--- config.mk ---
export PLATFORM = ihp-sg13g2
export DESIGN_NAME = mdu_seq
export DESIGN_NICKNAME = d
export VERILOG_FILES = /design/src/rtl/mdu_seq.sv
export SDC_FILE = /design/constraint.sdc
export NUM_CORES = 1
export LEC_CHECK = 0
export BUFFER_PORTS_ARGS = -buffer_cell sg13g2_buf_1
export CAP_MARGIN = 40
export CORE_MARGIN = 22
export CORE_UTILIZATION = 55
export DETAILED_ROUTE_END_ITERATION = 10
export PLACE_DENSITY = 0.79
export SLEW_MARGIN = 20
export SYNTH_ARGS = -nofsm -noshare
export SYNTH_HDL_FRONTEND = slang
export SYNTH_SLANG_ARGS = --single-unit
export TNS_END_PERCENT = 10
--- constraint.sdc ---
create_clock -name i_clk -period 8.2 [get_ports i_clk]
set_input_delay 1.64 -clock i_clk [delete_from_list [all_inputs] [get_ports i_clk]]
set_output_delay 1.64 -clock i_clk [all_outputs]
set_load 0.02 [all_outputs]
--- src/rtl/mdu_seq.sv ---
// mdu_seq: iterative RV32M multiply/divide unit beside the EX ALU.
// One shift-add or restoring step per cycle, then sign fix-up.
module mdu_seq #(
  parameter int XLEN = 32
) (
  input  logic            i_clk,
  input  logic            i_rst_n,
  input  logic            i_valid,
  input  logic [2:0]      i_funct3,
  input  logic [XLEN-1:0] i_op1,
  input  logic [XLEN-1:0] i_op2,
  input  logic            i_flush,
  output logic            o_ready,
  output logic            o_busy,
  output logic            o_done,
  output logic [XLEN-1:0] o_result
);

  localparam int CW = $clog2(XLEN);
  localparam logic [XLEN-1:0] MIN_S = {1'b1, {(XLEN-1){1'b0}}};
  localparam logic [XLEN-1:0] ONES = {XLEN{1'b1}};

  typedef enum logic [1:0] {
    IDLE,
    CALC,
    FIX,
    DONE
  } state_t;

  state_t            state_q;
  logic [2:0]        f3_q;
  logic              neg_q;
  logic              s1_q;
  logic [CW-1:0]     cnt_q;
  logic [2*XLEN-1:0] acc_q;
  logic [XLEN-1:0]   b_q;
  logic [XLEN-1:0]   res_q;
  logic              done_q;

  logic            is_div;
  logic            op1_sgn;
  logic            op2_sgn;
  logic            sgn1;
  logic            sgn2;
  logic [XLEN-1:0] abs1;
  logic [XLEN-1:0] abs2;
  logic            div_zero;
  logic            div_ovf;
  logic            fast;
  logic [XLEN-1:0] fast_res;

  // Decode request: operand signedness, magnitudes and fast-path cases
  always_comb begin
    is_div  = i_funct3[2];
    op1_sgn = (i_funct3 == 3'b001) || (i_funct3 == 3'b010) ||
              (i_funct3 == 3'b100) || (i_funct3 == 3'b110);
    op2_sgn = (i_funct3 == 3'b001) || (i_funct3 == 3'b100) ||
              (i_funct3 == 3'b110);
    sgn1    = op1_sgn & i_op1[XLEN-1];
    sgn2    = op2_sgn & i_op2[XLEN-1];
    abs1    = sgn1 ? -i_op1 : i_op1;
    abs2    = sgn2 ? -i_op2 : i_op2;
    div_zero = is_div && (i_op2 == '0);
    div_ovf  = ((i_funct3 == 3'b100) || (i_funct3 == 3'b110)) &&
               (i_op1 == MIN_S) && (i_op2 == ONES);
    fast     = div_zero || div_ovf;
    fast_res = '0;
    unique case (1'b1)
      div_zero: fast_res = i_funct3[1] ? i_op1 : ONES;
      div_ovf:  fast_res = i_funct3[1] ? '0 : MIN_S;
      default:  fast_res = '0;
    endcase
  end

  logic [XLEN:0]     mul_sum;
  logic [2*XLEN-1:0] mul_next;
  logic [XLEN:0]     div_sh;
  logic [XLEN:0]     div_diff;
  logic [2*XLEN-1:0] div_next;

  // One iteration: shift-add for multiply, restoring step for divide
  always_comb begin
    mul_sum  = {1'b0, acc_q[2*XLEN-1:XLEN]} +
               (acc_q[0] ? {1'b0, b_q} : '0);
    mul_next = {mul_sum, acc_q[XLEN-1:1]};
    div_sh   = {acc_q[2*XLEN-1:XLEN], acc_q[XLEN-1]};
    div_diff = div_sh - {1'b0, b_q};
    div_next = {div_diff[XLEN] ? div_sh[XLEN-1:0]
                               : div_diff[XLEN-1:0],
                acc_q[XLEN-2:0], ~div_diff[XLEN]};
  end

  logic [2*XLEN-1:0] prod;
  logic [XLEN-1:0]   quo;
  logic [XLEN-1:0]   rem;
  logic [XLEN-1:0]   fix_res;

  // Sign fix-up and output word select
  always_comb begin
    prod = neg_q ? -acc_q : acc_q;
    quo  = neg_q ? -acc_q[XLEN-1:0] : acc_q[XLEN-1:0];
    rem  = s1_q ? -acc_q[2*XLEN-1:XLEN] : acc_q[2*XLEN-1:XLEN];
    fix_res = '0;
    unique case (1'b1)
      (f3_q == 3'b000): fix_res = prod[XLEN-1:0];
      (f3_q[2] == 1'b0 && f3_q != 3'b000):
        fix_res = prod[2*XLEN-1:XLEN];
      (f3_q[2:1] == 2'b10): fix_res = quo;
      (f3_q[2:1] == 2'b11): fix_res = rem;
      default: fix_res = '0;
    endcase
  end

  assign o_ready  = (state_q == IDLE);
  assign o_busy   = (state_q == CALC) || (state_q == FIX) ||
                    (i_valid && o_ready);
  assign o_done   = done_q;
  assign o_result = res_q;

  // Sequencer: accept, iterate, fix up, strobe result
  always_ff @(posedge i_clk or negedge i_rst_n) begin
    if (!i_rst_n) begin
      state_q <= IDLE;
      f3_q    <= '0;
      neg_q   <= 1'b0;
      s1_q    <= 1'b0;
      cnt_q   <= '0;
      acc_q   <= '0;
      b_q     <= '0;
      res_q   <= '0;
      done_q  <= 1'b0;
    end else if (i_flush) begin
      state_q <= IDLE;
      done_q  <= 1'b0;
    end else begin
      unique case (state_q)
        IDLE: begin
          done_q <= 1'b0;
          if (i_valid) begin
            f3_q  <= i_funct3;
            neg_q <= sgn1 ^ sgn2;
            s1_q  <= sgn1;
            cnt_q <= CW'(XLEN-1);
            acc_q <= {{XLEN{1'b0}}, is_div ? abs1 : abs2};
            b_q   <= is_div ? abs2 : abs1;
            if (fast) begin
              res_q   <= fast_res;
              done_q  <= 1'b1;
              state_q <= DONE;
            end else begin
              state_q <= CALC;
            end
          end
        end
        CALC: begin
          acc_q <= f3_q[2] ? div_next : mul_next;
          cnt_q <= cnt_q - CW'(1);
          if (cnt_q == '0) state_q <= FIX;
        end
        FIX: begin
          res_q   <= fix_res;
          done_q  <= 1'b1;
          state_q <= DONE;
        end
        DONE: begin
          done_q  <= 1'b0;
          state_q <= IDLE;
        end
        default: state_q <= IDLE;
      endcase
    end
  end

endmodule

Yosys cells after proc, flatten, opt, wreduce, memory -nomap -nowiden
Index checks and enable logic that the tools add are counted.
{"block": "word_totals", "register_bits": 141, "output_inout_bits": 35, "inputBits": 71, "word_cells": 94}
{"block": "op_classes", "n_reduce_logical": 26, "eq_ne": 15, "n_mux": 30, "addsub": 8, "bitwise_logic": 6}
{"cell": "32-bit two-way mux", "count": 12}
{"cell": "64-bit two-way mux", "count": 3}
{"cell": "32-bit negator", "count": 4}
{"cell": "32-bit one-hot mux with 2 select lines", "count": 2}
{"cell": "32-bit one-hot mux with 4 select lines", "count": 1}
{"cell": "64-bit one-hot mux with 2 select lines", "count": 1}
{"cell": "32-bit == test (second input constant)", "count": 2}
{"cell": "64-bit negator", "count": 1}
{"cell": "32-bit by 32-bit adder with 33-bit output", "count": 1}
{"cell": "33-bit by 32-bit subtractor with 33-bit output", "count": 1}
{"cell": "32-bit zero test", "count": 1}
{"cell": "5-bit one-hot mux with 2 select lines", "count": 1}
{"cell": "1-bit logical OR", "count": 9}
{"cell": "2-bit == test (second input constant)", "count": 4}
{"cell": "2-bit two-way mux", "count": 4}
{"cell": "2-bit one-hot mux with 4 select lines", "count": 1}
{"cell": "3-bit == test (second input constant)", "count": 2}
{"cell": "3-bit AND reduction", "count": 2}
{"cell": "1-bit logical AND", "count": 5}
{"cell": "5-bit zero test", "count": 1}
{"cell": "5-bit two-way mux", "count": 1}
{"cell": "5-bit by 1-bit subtractor with 5-bit output (second input constant)", "count": 1}
{"cell": "4-bit AND reduction", "count": 1}
{"cell": "2-bit nonzero test", "count": 2}
{"cell": "other kinds (17)", "count": 22}

Depth between registers and ports, before layout
Gate-level depths: netlist of run 1.
{"block": "logic_depth", "word_depth": 9, "mapped_depth": 20, "ltp_nobuf": 13}

Worst setup path before layout of run 1
No wires, ideal clock.
{"block": "synth_timing", "kind": "input port to flip-flop", "startpoint": "input port i_op1[1]", "endpoint": "register res_q[20] (netlist: o_result[20])", "required_time_ns": 8.071, "slack_ns": 4.458, "path_stages": 19, "t_arrival_ns": 3.612, "n_path_buf": 7, "setup_time_ns": 0.129, "path_cell_list": "buf_4 > or4_1 > buf_2 > nor4_2 > nand3b_1 > buf_2 > nor4_2 > and3_1 > nor2b_1 > buf_4 > nand3b_1 > nor2_2 > o21ai_1 > a21oi_2 > nand2b_2 > buf_8 > buf_8 > buf_16 > o21ai_1"}
{"block": "synth_via", "elab_chain_cells": 7, "word_cells_on_any_way": 10, "classes_between": "eq/ne: 2; mux: 4; reduce/logical: 4"}
{"item": "start, declared", "line": "10", "rtl": "input logic [XLEN-1:0] i_op1,"}
{"item": "32-bit == test *", "line": "65", "rtl": "(i_op1 == MIN_S) && (i_op2 == ONES);"}
{"item": "1-bit logical AND *", "line": "64", "rtl": "div_ovf = ((i_funct3 == 3'b100) || (i_funct3 == 3'b110)) &&"}
{"item": "1-bit logical AND *", "line": "65"}
{"item": "32-bit one-hot mux with 2 select lines", "line": "68", "rtl": "unique case (1'b1)"}
{"item": "32-bit two-way mux", "line": "146", "rtl": "if (fast) begin"}
{"item": "32-bit two-way mux", "line": "139", "rtl": "if (i_valid) begin"}
{"item": "32-bit one-hot mux with 2 select lines", "line": "136", "rtl": "unique case (state_q)"}
{"item": "end signal, assigned", "line": "147", "rtl": "res_q <= fast_res;"}
{"item": "end signal, assigned", "line": "161", "rtl": "res_q <= fix_res;"}
{"item": "end, declared", "line": "37", "rtl": "logic [XLEN-1:0] res_q;"}
Every way passes the cells marked *; elsewhere a longest branch is shown, timed or not. The select of a mux whose other input is x is not followed.
A chain may end at the register's enable or synchronous reset.

Worst setup path after layout of run 1
{"block": "layout_timing", "startpoint": "input port i_op1[0]", "endpoint": "register res_q[14] (netlist: o_result[14])"}
Same word-level chain as after synthesis.

==> results of run 1 <==
[registers in the layout (all words and copies together) (netlist names)]
name      cells
neg_q         1
state_q       2
o_done        1
cnt_q         5
f3_q          3
b_q          32
acc_q        64
o_result     32
s1_q          1
[cells by family after synthesis]
kind of cell	synth area share
compound gates	0.2245
xor+xnor	0.1320
buf+inv	0.1159
flops	0.2380
mux	0.03751
simple gates	0.2521
[power breakdown]
group	total, mW	internal, mW	switching, mW
clock network	0.859	0.583	0.275
logic	1.49	0.573	0.919
registers	1.26	1.12	0.145
[final timing paths]
check / from / endpoint / slack (ps)
setup / recovery: i_op1[0] / o_result[14] / 3770
setup reg to reg: acc_q[35] / acc_q[51] / 4650
hold / removal: o_result[7] / o_result[7] / 290
hold reg to reg: o_result[7] / o_result[7] / 290
min in group asynchronous: i_rst_n / acc_q[7] / 1620
max in group asynchronous: i_rst_n / acc_q[62] / 5200
[per-layer routing]
layer,wire (um),up-vias
Metal5,292,-
Metal4,6819,28
Metal3,32400,1039
Metal2,32660,7983
Metal1,-,8285
[worst reg2reg max path: stages, from the launching register on]
cell and delay, ps:
dfrbpq_1 300, buf_1 220, xor2_1 140, a21oi_1 90, and2_1 120, a221oi_1 230
or2_1 170, a21oi_2 120, a221oi_1 330, or3_1 180, nand4_1 430, nor2_1 640
a21oi_1 170, a221oi_1 190, a21o_1 110
[final cells by class]
cell class              count  area, um^2
inverters                  80       440.9
clock buffers              49        1504
repair buffers            338        2453
multi-input cells        1838       18760
flip-flops and latches    141        6907
clock inverters            13       70.76
fillers                  2949       21910
[cell usage in the layout (no fill, tap or decap), types with 10 or more instances in the layout]
cell      instances
nand2b_1         54
buf_8            33
or3_1            10
buf_16           16
nor2_1          180
a221oi_1         53
nor2b_1          44
xor2_1           54
nand3b_1         15
nand2_1         278
nor3_1           60
inv_1            90
a21oi_1         163
or4_1            12
buf_1           338
nand4_1          25
a21o_1           23
and2_1           50
dfrbpq_1        141
or2_1            30
o21ai_1         327
a22oi_1          89
nor4_1           14
mux2_1           60
xnor2_1         210
nand3_1          57
[per-stage QoR]
stage / total power, mW / instance area [um^2] / hold WS (ps) / cells / setup slack [ps]
final: 3.613 / 30130 / 288.2 / 2459 / 3766
after global routing: 3.797 / 30130 / 304.9 / 2459 / 3567
after CTS: 3.568 / 30130 / 286.2 / 2459 / 3860
after detailed placement: 2.706 / 28560 / 278.2 / 2397 / 3480
after global placement: 2.662 / 28560 / 271.4 / 2397 / 3570
after floorplan: 2.413 / 29030 / 283.8 / 2391 / 4458
==> impl_results.md, run 1 <==
- Seq cells post-synth: 141
- Area delta synth->final: 3.807%
- Startpoint types: input pin
- Top Usage Layer GRT: Metal2
- Slew headroom: 0.7263
- Crit path top cell by count: buf_1
- Setup TNS: 0 ps
- Crit path max-delay family: simple AND/OR/NAND/NOR gates
- Top-area cell type share of the netlist area: 0.2380
- Fin. max-slew vios: 0
- Vias after detailed routing: 17.34k
- Pleak: 1514 nW
- Critical path capture point type: flop
- Initial core utilization: 0.5578
- Main synth FF type: dfrbpq_1
- Max Buffers Root-to-Sink: 3
- Drt pass-1 iters: 5
- Setup Fix Bufs, Post-CTS: 0
- Core area: 0.05204 mm^2
- Clock tree sinks: 141
- Setup CP Type: in -> reg
- Tmin final: 4434 ps
- Final ANT Viol Nets: 0
- Number of global-route vias before repair: 16.17k
- Worst path slowest cell: nand3b_1
- Wire per inst: 29.35 um
- Metal3 usage: 0.1975
- N_taps: 0
- RD Place Congestion: 0.5590
- DRT iter0 DRCs: 1476
- Worst-path fanout max: 8
- Max incr delay on CP: 320 ps
- GR Util Metal2: 0.2995
- Final worst path period share: 0.5407
- Peak Freq: 225.5 MHz
- Violated checks: fanout limit
- Vias per cell: 7.050
- Cts hold-fix bufs: 0
- Cells after Synth: 2391
- Io pins: 106
- Max-Cap Viols: 0
- Worst-path cell chain: buf_1, or4_1, nor4_2, nand3b_1, nor4_2, and3_1, nor2b_1, nand3b_1, nor2_2, o21ai_1, a21oi_2, nand2b_2, buf_1, buf_1, buf_1, mux2_1
- Initial antenna violation count: 0
- Mapped Area: 0.02903 mm^2
- Post-layout util: 0.5790
- Final worst clock skew: 14.15 ps
- Register clock-pin slew on the reported worst setup and hold paths: 30 ps
- Worst IR drop on VDD: 5044 uV
- DIE AREA: 0.07493 mm^2
- # setup viols final: 0
- Clock latency on the worst-skew pair: 380 ps
- Worst Tran Pin Value: 686.2 ps
- N_diodes: 0
- Yosys warns: 1
- HPWL Detailed: 58.81 mm
- Syn avg cell area: 12.14 um^2
- Syn_nets: 2462
- # port buffers: 105
- Unique masters post-synth: 38
- HP Class: reg -> reg
- Hold Path Depth: 2
- Yosys top cell by area: dfrbpq_1
- Layout cell share with drive strength beyond 1: 0.02806
- CTS tree: done
- CTS Buf Count: 49
- H-tree levels: 5
- Required @ worst endpoint: 8450 ps
- Total grt overflow: 0
- Cell count of the worst reg-to-reg path: 14
- # DRC: 0
- Status: finished, violations left
- GR Util All Layers: 0.1236
- Power per Cell Area: 119.9 mW/mm^2
- Most common cell in the netlist: o21ai_1
- Largest net degree at the start of global routing: 17
- # nets final: 2519
- Endpoint arrival time on the critical path: 4690 ps
- Width of the die: 273.7 um
- Max-fanout violation count: 1
- Global-route wire length before repair: 111.0 mm
- Clock root buffer: buf_8
- Top cells by area, synth: dfrbpq_1 24%, xnor2_1 11%, o21ai_1 10%
- Chip height: 273.7 um
- Register area share after synthesis: 0.2380
- Row Count: 60
- Worst path depth: 16
- CTS resizes: 0
- Drt total wl: 72.17 mm
- Metal4 Use GR: 0.008719
- RSZ-0062 raised after global routing: no
- Commonest cells in the netlist: 327 x o21ai_1, 278 x nand2_1, 239 x buf_1
- Critical path buffers and inverters: 4
- Final Hold Viols: 0
Power figures use the tool's default switching activity.
==> run 2: changes to the inputs <==
clock period = 4.5 ns   (was 8.2 ns; I/O delays follow)
==> run 2 against run 1 <==
Compared with the run above:
- the flow still finishes with violations (fanout limit)
- flip-flop and latch count did not move
- sequential share of layout area hardly changed
- clock-buffer cell count unchanged
- clock skew barely moved
- routed wire length shrank 0.96%
- sequential power increased by 83%
- hold slack lost 3.5 ps
- critical path depth is 1 lower
- register-to-register slack lost 3400 ps
- core utilization about the same
- largest cell class unchanged
==> impl_results.md, run 2 (synthesis results as in run 1) <==
- Status: finished, violations left
- Violated checks: fanout limit
- Final worst clock skew: 14.32 ps (+0.1698 ps)
- RSZ-0062 raised after global routing: no
- Drt pass-1 iters: 7 (+2)
- HP Class: reg -> reg
- Max-Cap Viols: 0 (unchanged)
- Worst Tran Pin Value: 618.6 ps (-67.55 ps)
- Endpoint arrival time on the critical path: 3730 ps (-960 ps)
- Seq pwr share: 0.350 (about the same)
- Layout cell share with drive strength beyond 1: 0.02844 (+0.0003835)
- GR Util All Layers: 0.1232 (-0.0003395)
- Pleak: 1526 nW (+0.83%)
- Max-fanout violation count: 1 (unchanged)
- Tmin final: 3470 ps
- Final worst path period share: 0.7712
- Largest net degree at the start of global routing: 17 (unchanged)
- Clock tree sinks: 141 (unchanged)
- Final Hold Viols: 0 (unchanged)
- H-tree levels: 5 (unchanged)
- Max incr delay on CP: 300 ps (-20 ps)
- Setup TNS: 0 ps (unchanged)
- Register clock-pin slew on the reported worst setup and hold paths: 30 ps (about the same)
- Max Buffers Root-to-Sink: 3 (unchanged)
- Most frequent cells in the layout: 339 x buf_1, 327 x o21ai_1, 278 x nand2_1, 210 x xnor2_1, 180 x nor2_1
- CTS Buf Count: 49 (unchanged)
- N_diodes: 0 (unchanged)
- P_int: 4.144 mW (+82%)
- Number of flip-flops in the largest register: 64 (unchanged)
- Crit path max-delay family: simple AND/OR/NAND/NOR gates
- Width of the die: 273.7 um (unchanged)
- Setup Fix Bufs, Post-CTS: 0 (unchanged)
- Final ANT Viol Nets: 0 (unchanged)
- Chip height: 273.7 um (unchanged)
- Fin. max-slew vios: 0 (unchanged)
- Row Count: 60 (unchanged)
- N_taps: 0 (unchanged)
- Biggest register: acc_q
- Power Total: 6.587 mW (+82%)
- RD Place Congestion: 0.5665 (+1.3%)
- Leading cell type in the layout, fill and taps excluded: buf_1
- Post-layout util: 0.5794 (about the same)
- CTS tree: done
- Slew headroom: 0.7533 (+0.02694)
- Vias per cell: 6.959 (-1.3%)
- Comb power frac: 0.412 (about the same)
- Total grt overflow: 0 (unchanged)
- Core area: 0.05204 mm^2 (unchanged)
- HPWL Detailed: 58.28 mm (-0.91%)
- Worst r2r src: acc_q[0]
- Final Hold Slack: 284.7 ps (-3.489 ps)
- Filler Cell Count: 2885 (-2.2%)
- R2R Setup Slk: 1290 ps (-3360 ps)
- Power per Cell Area: 218.5 mW/mm^2 (+82%)
- Hold Path Depth: 2 (unchanged)
- # port buffers: 105 (unchanged)
- Clock root buffer: buf_8
- Worst-path cell chain: buf_1, or4_1, nor4_2, nand3b_1, nor4_2, and3_1, nor2b_1, nand3b_1, nor2_2, o21ai_1, a21oi_2, nand2b_2, buf_2, buf_1, mux2_1
- CTS resizes: 0 (unchanged)
- DRT iter0 DRCs: 1520 (+3.0%)
- Setup CP Type: in -> reg
- Required @ worst endpoint: 4760 ps (-3690 ps)
- DIE AREA: 0.07493 mm^2 (unchanged)
- Number of global-route vias before repair: 16.25k (+0.44%)
- Wire per inst: 29.04 um (-1.0%)
- R2r endpoint: o_result[11]
- Startpoint types: input pin
- Global-route wire length before repair: 110.4 mm (-0.54%)
- Worst IR drop on VDD: 4828 uV (-4.3%)
- Psw: 2.442 mW (+82%)
- Drt total wl: 71.48 mm (-0.96%)
- Peak Freq: 288.1 MHz
- Post-Place Worst Slack: 703.4 ps (-2777 ps)
- Initial antenna violation count: 0 (unchanged)
- Hold Crit Start: o_result[4]
- Min-Delay Endpoint: o_result[4]
- Worst-path fanout max: 8 (unchanged)
- Cts hold-fix bufs: 0 (unchanged)
- Fin worst setup slack: 1030 ps (-2737 ps)
- Area delta synth->final: 3.863% (about the same)
- # DRC: 0 (unchanged)
- Clock share of power: 0.238 (about the same)
- Cell count of the worst reg-to-reg path: 15 (+1)
- # setup viols final: 0 (unchanged)
- Critical path capture point type: flop
- Worst path slowest cell: nand3b_1
- Switching share of total power: 0.3707 (about the same)
- Initial core utilization: 0.5578 (unchanged)
- Io pins: 106 (unchanged)
- Clock latency on the worst-skew pair: 380 ps (about the same)
- # nets final: 2521 (+0.079%)
- Vias after detailed routing: 17.13k (-1.2%)
- Critical path buffers and inverters: 3 (-1)
==> run 2: routing by layer <==
metal	vias to the layer above	GRT usage	share of wire	wire length [um]
Metal5	-	0	0.0021	151
Metal2	7855	0.2921	0.45	32040
Metal4	24	0.01214	0.097	6922
Metal1	8282	-	-	-
Metal3	965	0.1994	0.45	32360
==> run 2: power by group through the flow <==
stage | combinational (mW) | clock (mW) | sequential [mW]
detailed placement | 2.62 | 0 | 2.31
global route | 2.97 | 1.62 | 2.33
finish | 2.71 | 1.57 | 2.30
global placement | 2.56 | 0 | 2.30
CTS | 2.65 | 1.56 | 2.30
floorplan | 2.31 | 0 | 2.09
==> run 2: layout make-up <==
type                            instances  area, um^2  share of cell area
Clock inverter                         13       70.76            0.002347
Timing Repair Buffer                  340        2469             0.08191
Inverter                               80       440.9             0.01462
Sequential cell                       141        6907              0.2291
Multi-Input combinational cell       1838       18760              0.6221
Clock buffer                           49        1504             0.04989
==> run 2: how the worst max path moves through the flow <==
stage | slack, ps | from | endpoint | depth (start not counted)
2_1_floorplan | 1500 | i_op1[1] | o_result[20] | 19
5_1_grt | 800 | i_op1[0] | o_result[0] | 16
6_report | 1030 | i_op1[0] | o_result[14] | 15
3_5_place_dp | 700 | i_op1[0] | o_result[0] | 16
4_1_cts | 1100 | i_op1[0] | o_result[0] | 16
3_3_place_gp | 800 | i_op1[0] | o_result[14] | 15
==> run 2: metrics by stage <==
| stage | instance area (um^2) | std cells |
|---|---|---|
| after CTS | 30150 | 2461 |
| after detailed placement | 28570 | 2399 |
| after global placement | 28570 | 2399 |
| after floorplan | 29030 | 2391 |
| final | 30150 | 2461 |
| after global routing | 30150 | 2461 |
==> run 2: worst min-delay path: cells and delay by family (launching register included) <==
kind / cells / cell delay, ps
and+or+nand+nor: 1 / 40
AOI/OAI and AO/OA: 1 / 40
DFF: 1 / 170
==> run 3: changes to the inputs <==
PLACE_DENSITY = 0.82   (was 0.79)
clock period = 2.9 ns   (was 4.5 ns; I/O delays follow)
==> run 3 against run 2 <==
Compared with the run above:
- the flow still finishes with violations (fanout limit)
- die area unchanged
- first-iteration DRC count grew 10%
- via count increased by 5.1%
- cell area rose by 1.6%
- global-route usage is 0.22 points higher
- core utilization increased by 0.93 points
- clock skew grew 6.1 ps
- critical endpoint is now acc_q[51]
==> impl_results.md, run 3 (synthesis results as in run 1) <==
- Status: finished, violations left
- Violated checks: fanout limit
- Required @ worst endpoint: 3150 ps (-1610 ps)
- Critical path capture point type: flop
- Seq pwr share: 0.345 (-0.005)
- CTS tree: done
- Clock root buffer: buf_8
- Final worst clock skew: 20.39 ps (+6.067 ps)
- Vias per cell: 7.153 (+2.8%)
- RSZ-0062 raised after global routing: yes
- # port buffers: 105 (unchanged)
- Global-route wire length before repair: 112.7 mm (+2.1%)
- GR Util All Layers: 0.1254 (+0.002200)
- DRT iter0 DRCs: 1679 (+10%)
- Largest net degree at the start of global routing: 17 (unchanged)
- Clock share of power: 0.235 (-0.003)
- Register clock-pin slew on the reported worst setup and hold paths: 30 ps (about the same)
- Io pins: 106 (unchanged)
- Final Hold Viols: 0 (unchanged)
- Tmin final: 2758 ps
- P_int: 6.483 mW (+56%)
- Width of the die: 273.7 um (unchanged)
- Layout cell share with drive strength beyond 1: 0.03655 (+0.008108)
- Biggest register: acc_q
- Post-Place Worst Slack: 8.352 ps (-695.1 ps)
- Pleak: 1505 nW (-1.4%)
- Most frequent cells in the layout: 376 x buf_1, 327 x o21ai_1, 278 x nand2_1, 210 x xnor2_1, 180 x nor2_1
- Max incr delay on CP: 320 ps (+20 ps)
- Worst Tran Pin Value: 461.2 ps (-157.4 ps)
- Final worst path period share: 0.9509
- Top Usage Layer GRT: Metal2
- # setup viols final: 0 (unchanged)
- Comb power frac: 0.421 (+0.009)
- Power per Cell Area: 337.3 mW/mm^2 (+54%)
- Max-fanout violation count: 1 (unchanged)
- Total grt overflow: 0 (unchanged)
- Setup CP Type: reg -> reg
- Cts hold-fix bufs: 0 (unchanged)
- H-tree levels: 5 (unchanged)
- Metal4 Use GR: 0.01185 (-0.0002849)
- Setup TNS: 0 ps (unchanged)
- Row Count: 60 (unchanged)
- RD Place Congestion: 0.5673 (+0.14%)
- DIE AREA: 0.07493 mm^2 (unchanged)
- # nets final: 2577 (+2.2%)
- Clock latency on the worst-skew pair: 380 ps (about the same)
- Power Total: 10.33 mW (+57%)
- Startpoint types: flop
- Number of flip-flops in the largest register: 64 (unchanged)
- Wire per inst: 29.50 um (+1.6%)
- Endpoint arrival time on the critical path: 3010 ps (-720 ps)
- Peak Freq: 362.6 MHz
- Slew headroom: 0.8161 (+0.06278)
- Initial antenna violation count: 0 (unchanged)
- Worst-path cell chain: nor2b_2, a221oi_1, nand3b_1, a221oi_1, or2_1, a21oi_2, a221oi_1, or3_1, nand4_1, buf_4, nor2_1, buf_1, a21oi_1, a221oi_1, a21o_1
- N_taps: 0 (unchanged)
- Chip height: 273.7 um (unchanged)
- N_diodes: 0 (unchanged)
- Fin worst setup slack: 142.3 ps (-887.3 ps)
- Worst IR drop on VDD: 9240 uV (+91%)
- Metal3 usage: 0.1942 (-0.005230)
- Number of global-route vias before repair: 16.39k (+0.90%)
- Clock tree sinks: 141 (unchanged)
- Vias after detailed routing: 18.01k (+5.1%)
- Final ANT Viol Nets: 0 (unchanged)
- HPWL Detailed: 59.55 mm (+2.2%)
- Core area: 0.05204 mm^2 (unchanged)
- Switching share of total power: 0.3724 (+0.001778)
- GR Util Metal2: 0.3082 (+0.01613)
- Drt total wl: 74.25 mm (+3.9%)
- CTS Buf Count: 49 (unchanged)
- Psw: 3.848 mW (+58%)
- Worst path slowest cell: a221oi_1
- Area delta synth->final: 5.526%
- Crit path top cell by count: a221oi_1
- HP Class: reg -> reg
- Leading cell type in the layout, fill and taps excluded: buf_1
- # DRC: 0 (unchanged)
- Fin. max-slew vios: 0 (unchanged)
- Drt pass-1 iters: 5 (-2)
- Worst-path fanout max: 5 (-3)
- Max-Cap Viols: 0 (unchanged)
- Initial core utilization: 0.5578 (unchanged)
- Max Buffers Root-to-Sink: 3 (unchanged)
-- run 3: cell count changes in the layout (fill, tap and decap cells not counted) --
| cell | change |
|---|---|
| nor3_1 | -2 |
| nor3_2 | +2 |
| nor4_2 | +1 |
| buf_1 | +37 |
| nor4_1 | -1 |
| buf_4 | +3 |
| buf_2 | +16 |
-- run 3: final timing paths --
path / from / endpoint / slack, ps / cells past startpoint
max: b_q[0] / acc_q[51] / 140 / 15
min: o_result[5] / o_result[5] / 280 / 2
max reg2reg: b_q[0] / acc_q[51] / 140 / 15
min reg2reg: o_result[5] / o_result[5] / 280 / 2
max in group asynchronous: i_rst_n / b_q[30] / 1530 / 4
min in group asynchronous: i_rst_n / acc_q[61] / 680 / 1
-- run 3: layout make-up --
class                   count  area, um^2
clock buffers              49        1504
clock inverters            13       70.76
fillers                  2857       21410
inverters                  80       440.9
multi-input cells        1838       18780
flip-flops and latches    141        6907
repair buffers            396        2927
-- run 3: repair_timing --
item / in CTS / in global routing
setup buffers: 0 / 9
setup endpoints to repair: 0 / 37
gates resized for setup: 0 / 5
-- run 3: critical path, delay by kind of cell (launching register included) --
family | cells | cell delay [ps]
compound gates | 7 | 1250
simple gates | 6 | 880
flops | 1 | 180
buf+inv | 2 | 340
-- run 3: metrics by stage --
step | hold slack (ps) | cells | area (um^2) | util
2_1_floorplan | 283.8 | 2391 | 29030 | -
3_3_place_gp | 270.3 | 2446 | 28950 | 0.5563
3_5_place_dp | 280.1 | 2446 | 28950 | 0.5563
4_1_cts | 286.7 | 2508 | 30530 | 0.5866
5_1_grt | 309.7 | 2517 | 30630 | 0.5886
6_report | 284.0 | 2517 | 30630 | 0.5886
-- run 3: power by group through the flow --
| stage | Clock, mW | Sequential, mW | Combinational (mW) |
|---|---|---|---|
| 4_1_cts | 2.42 | 3.55 | 4.18 |
| 6_report | 2.43 | 3.56 | 4.35 |
| 3_5_place_dp | 0 | 3.56 | 4.13 |
| 3_3_place_gp | 0 | 3.54 | 4.01 |
| 2_1_floorplan | 0 | 3.24 | 3.58 |
| 5_1_grt | 2.51 | 3.60 | 4.69 |
-- run 3: routing by layer --
layer	share of wire	wire, um
Metal2	0.45	33750
Metal3	0.44	32620
Metal4	0.10	7637
Metal5	0.0032	240
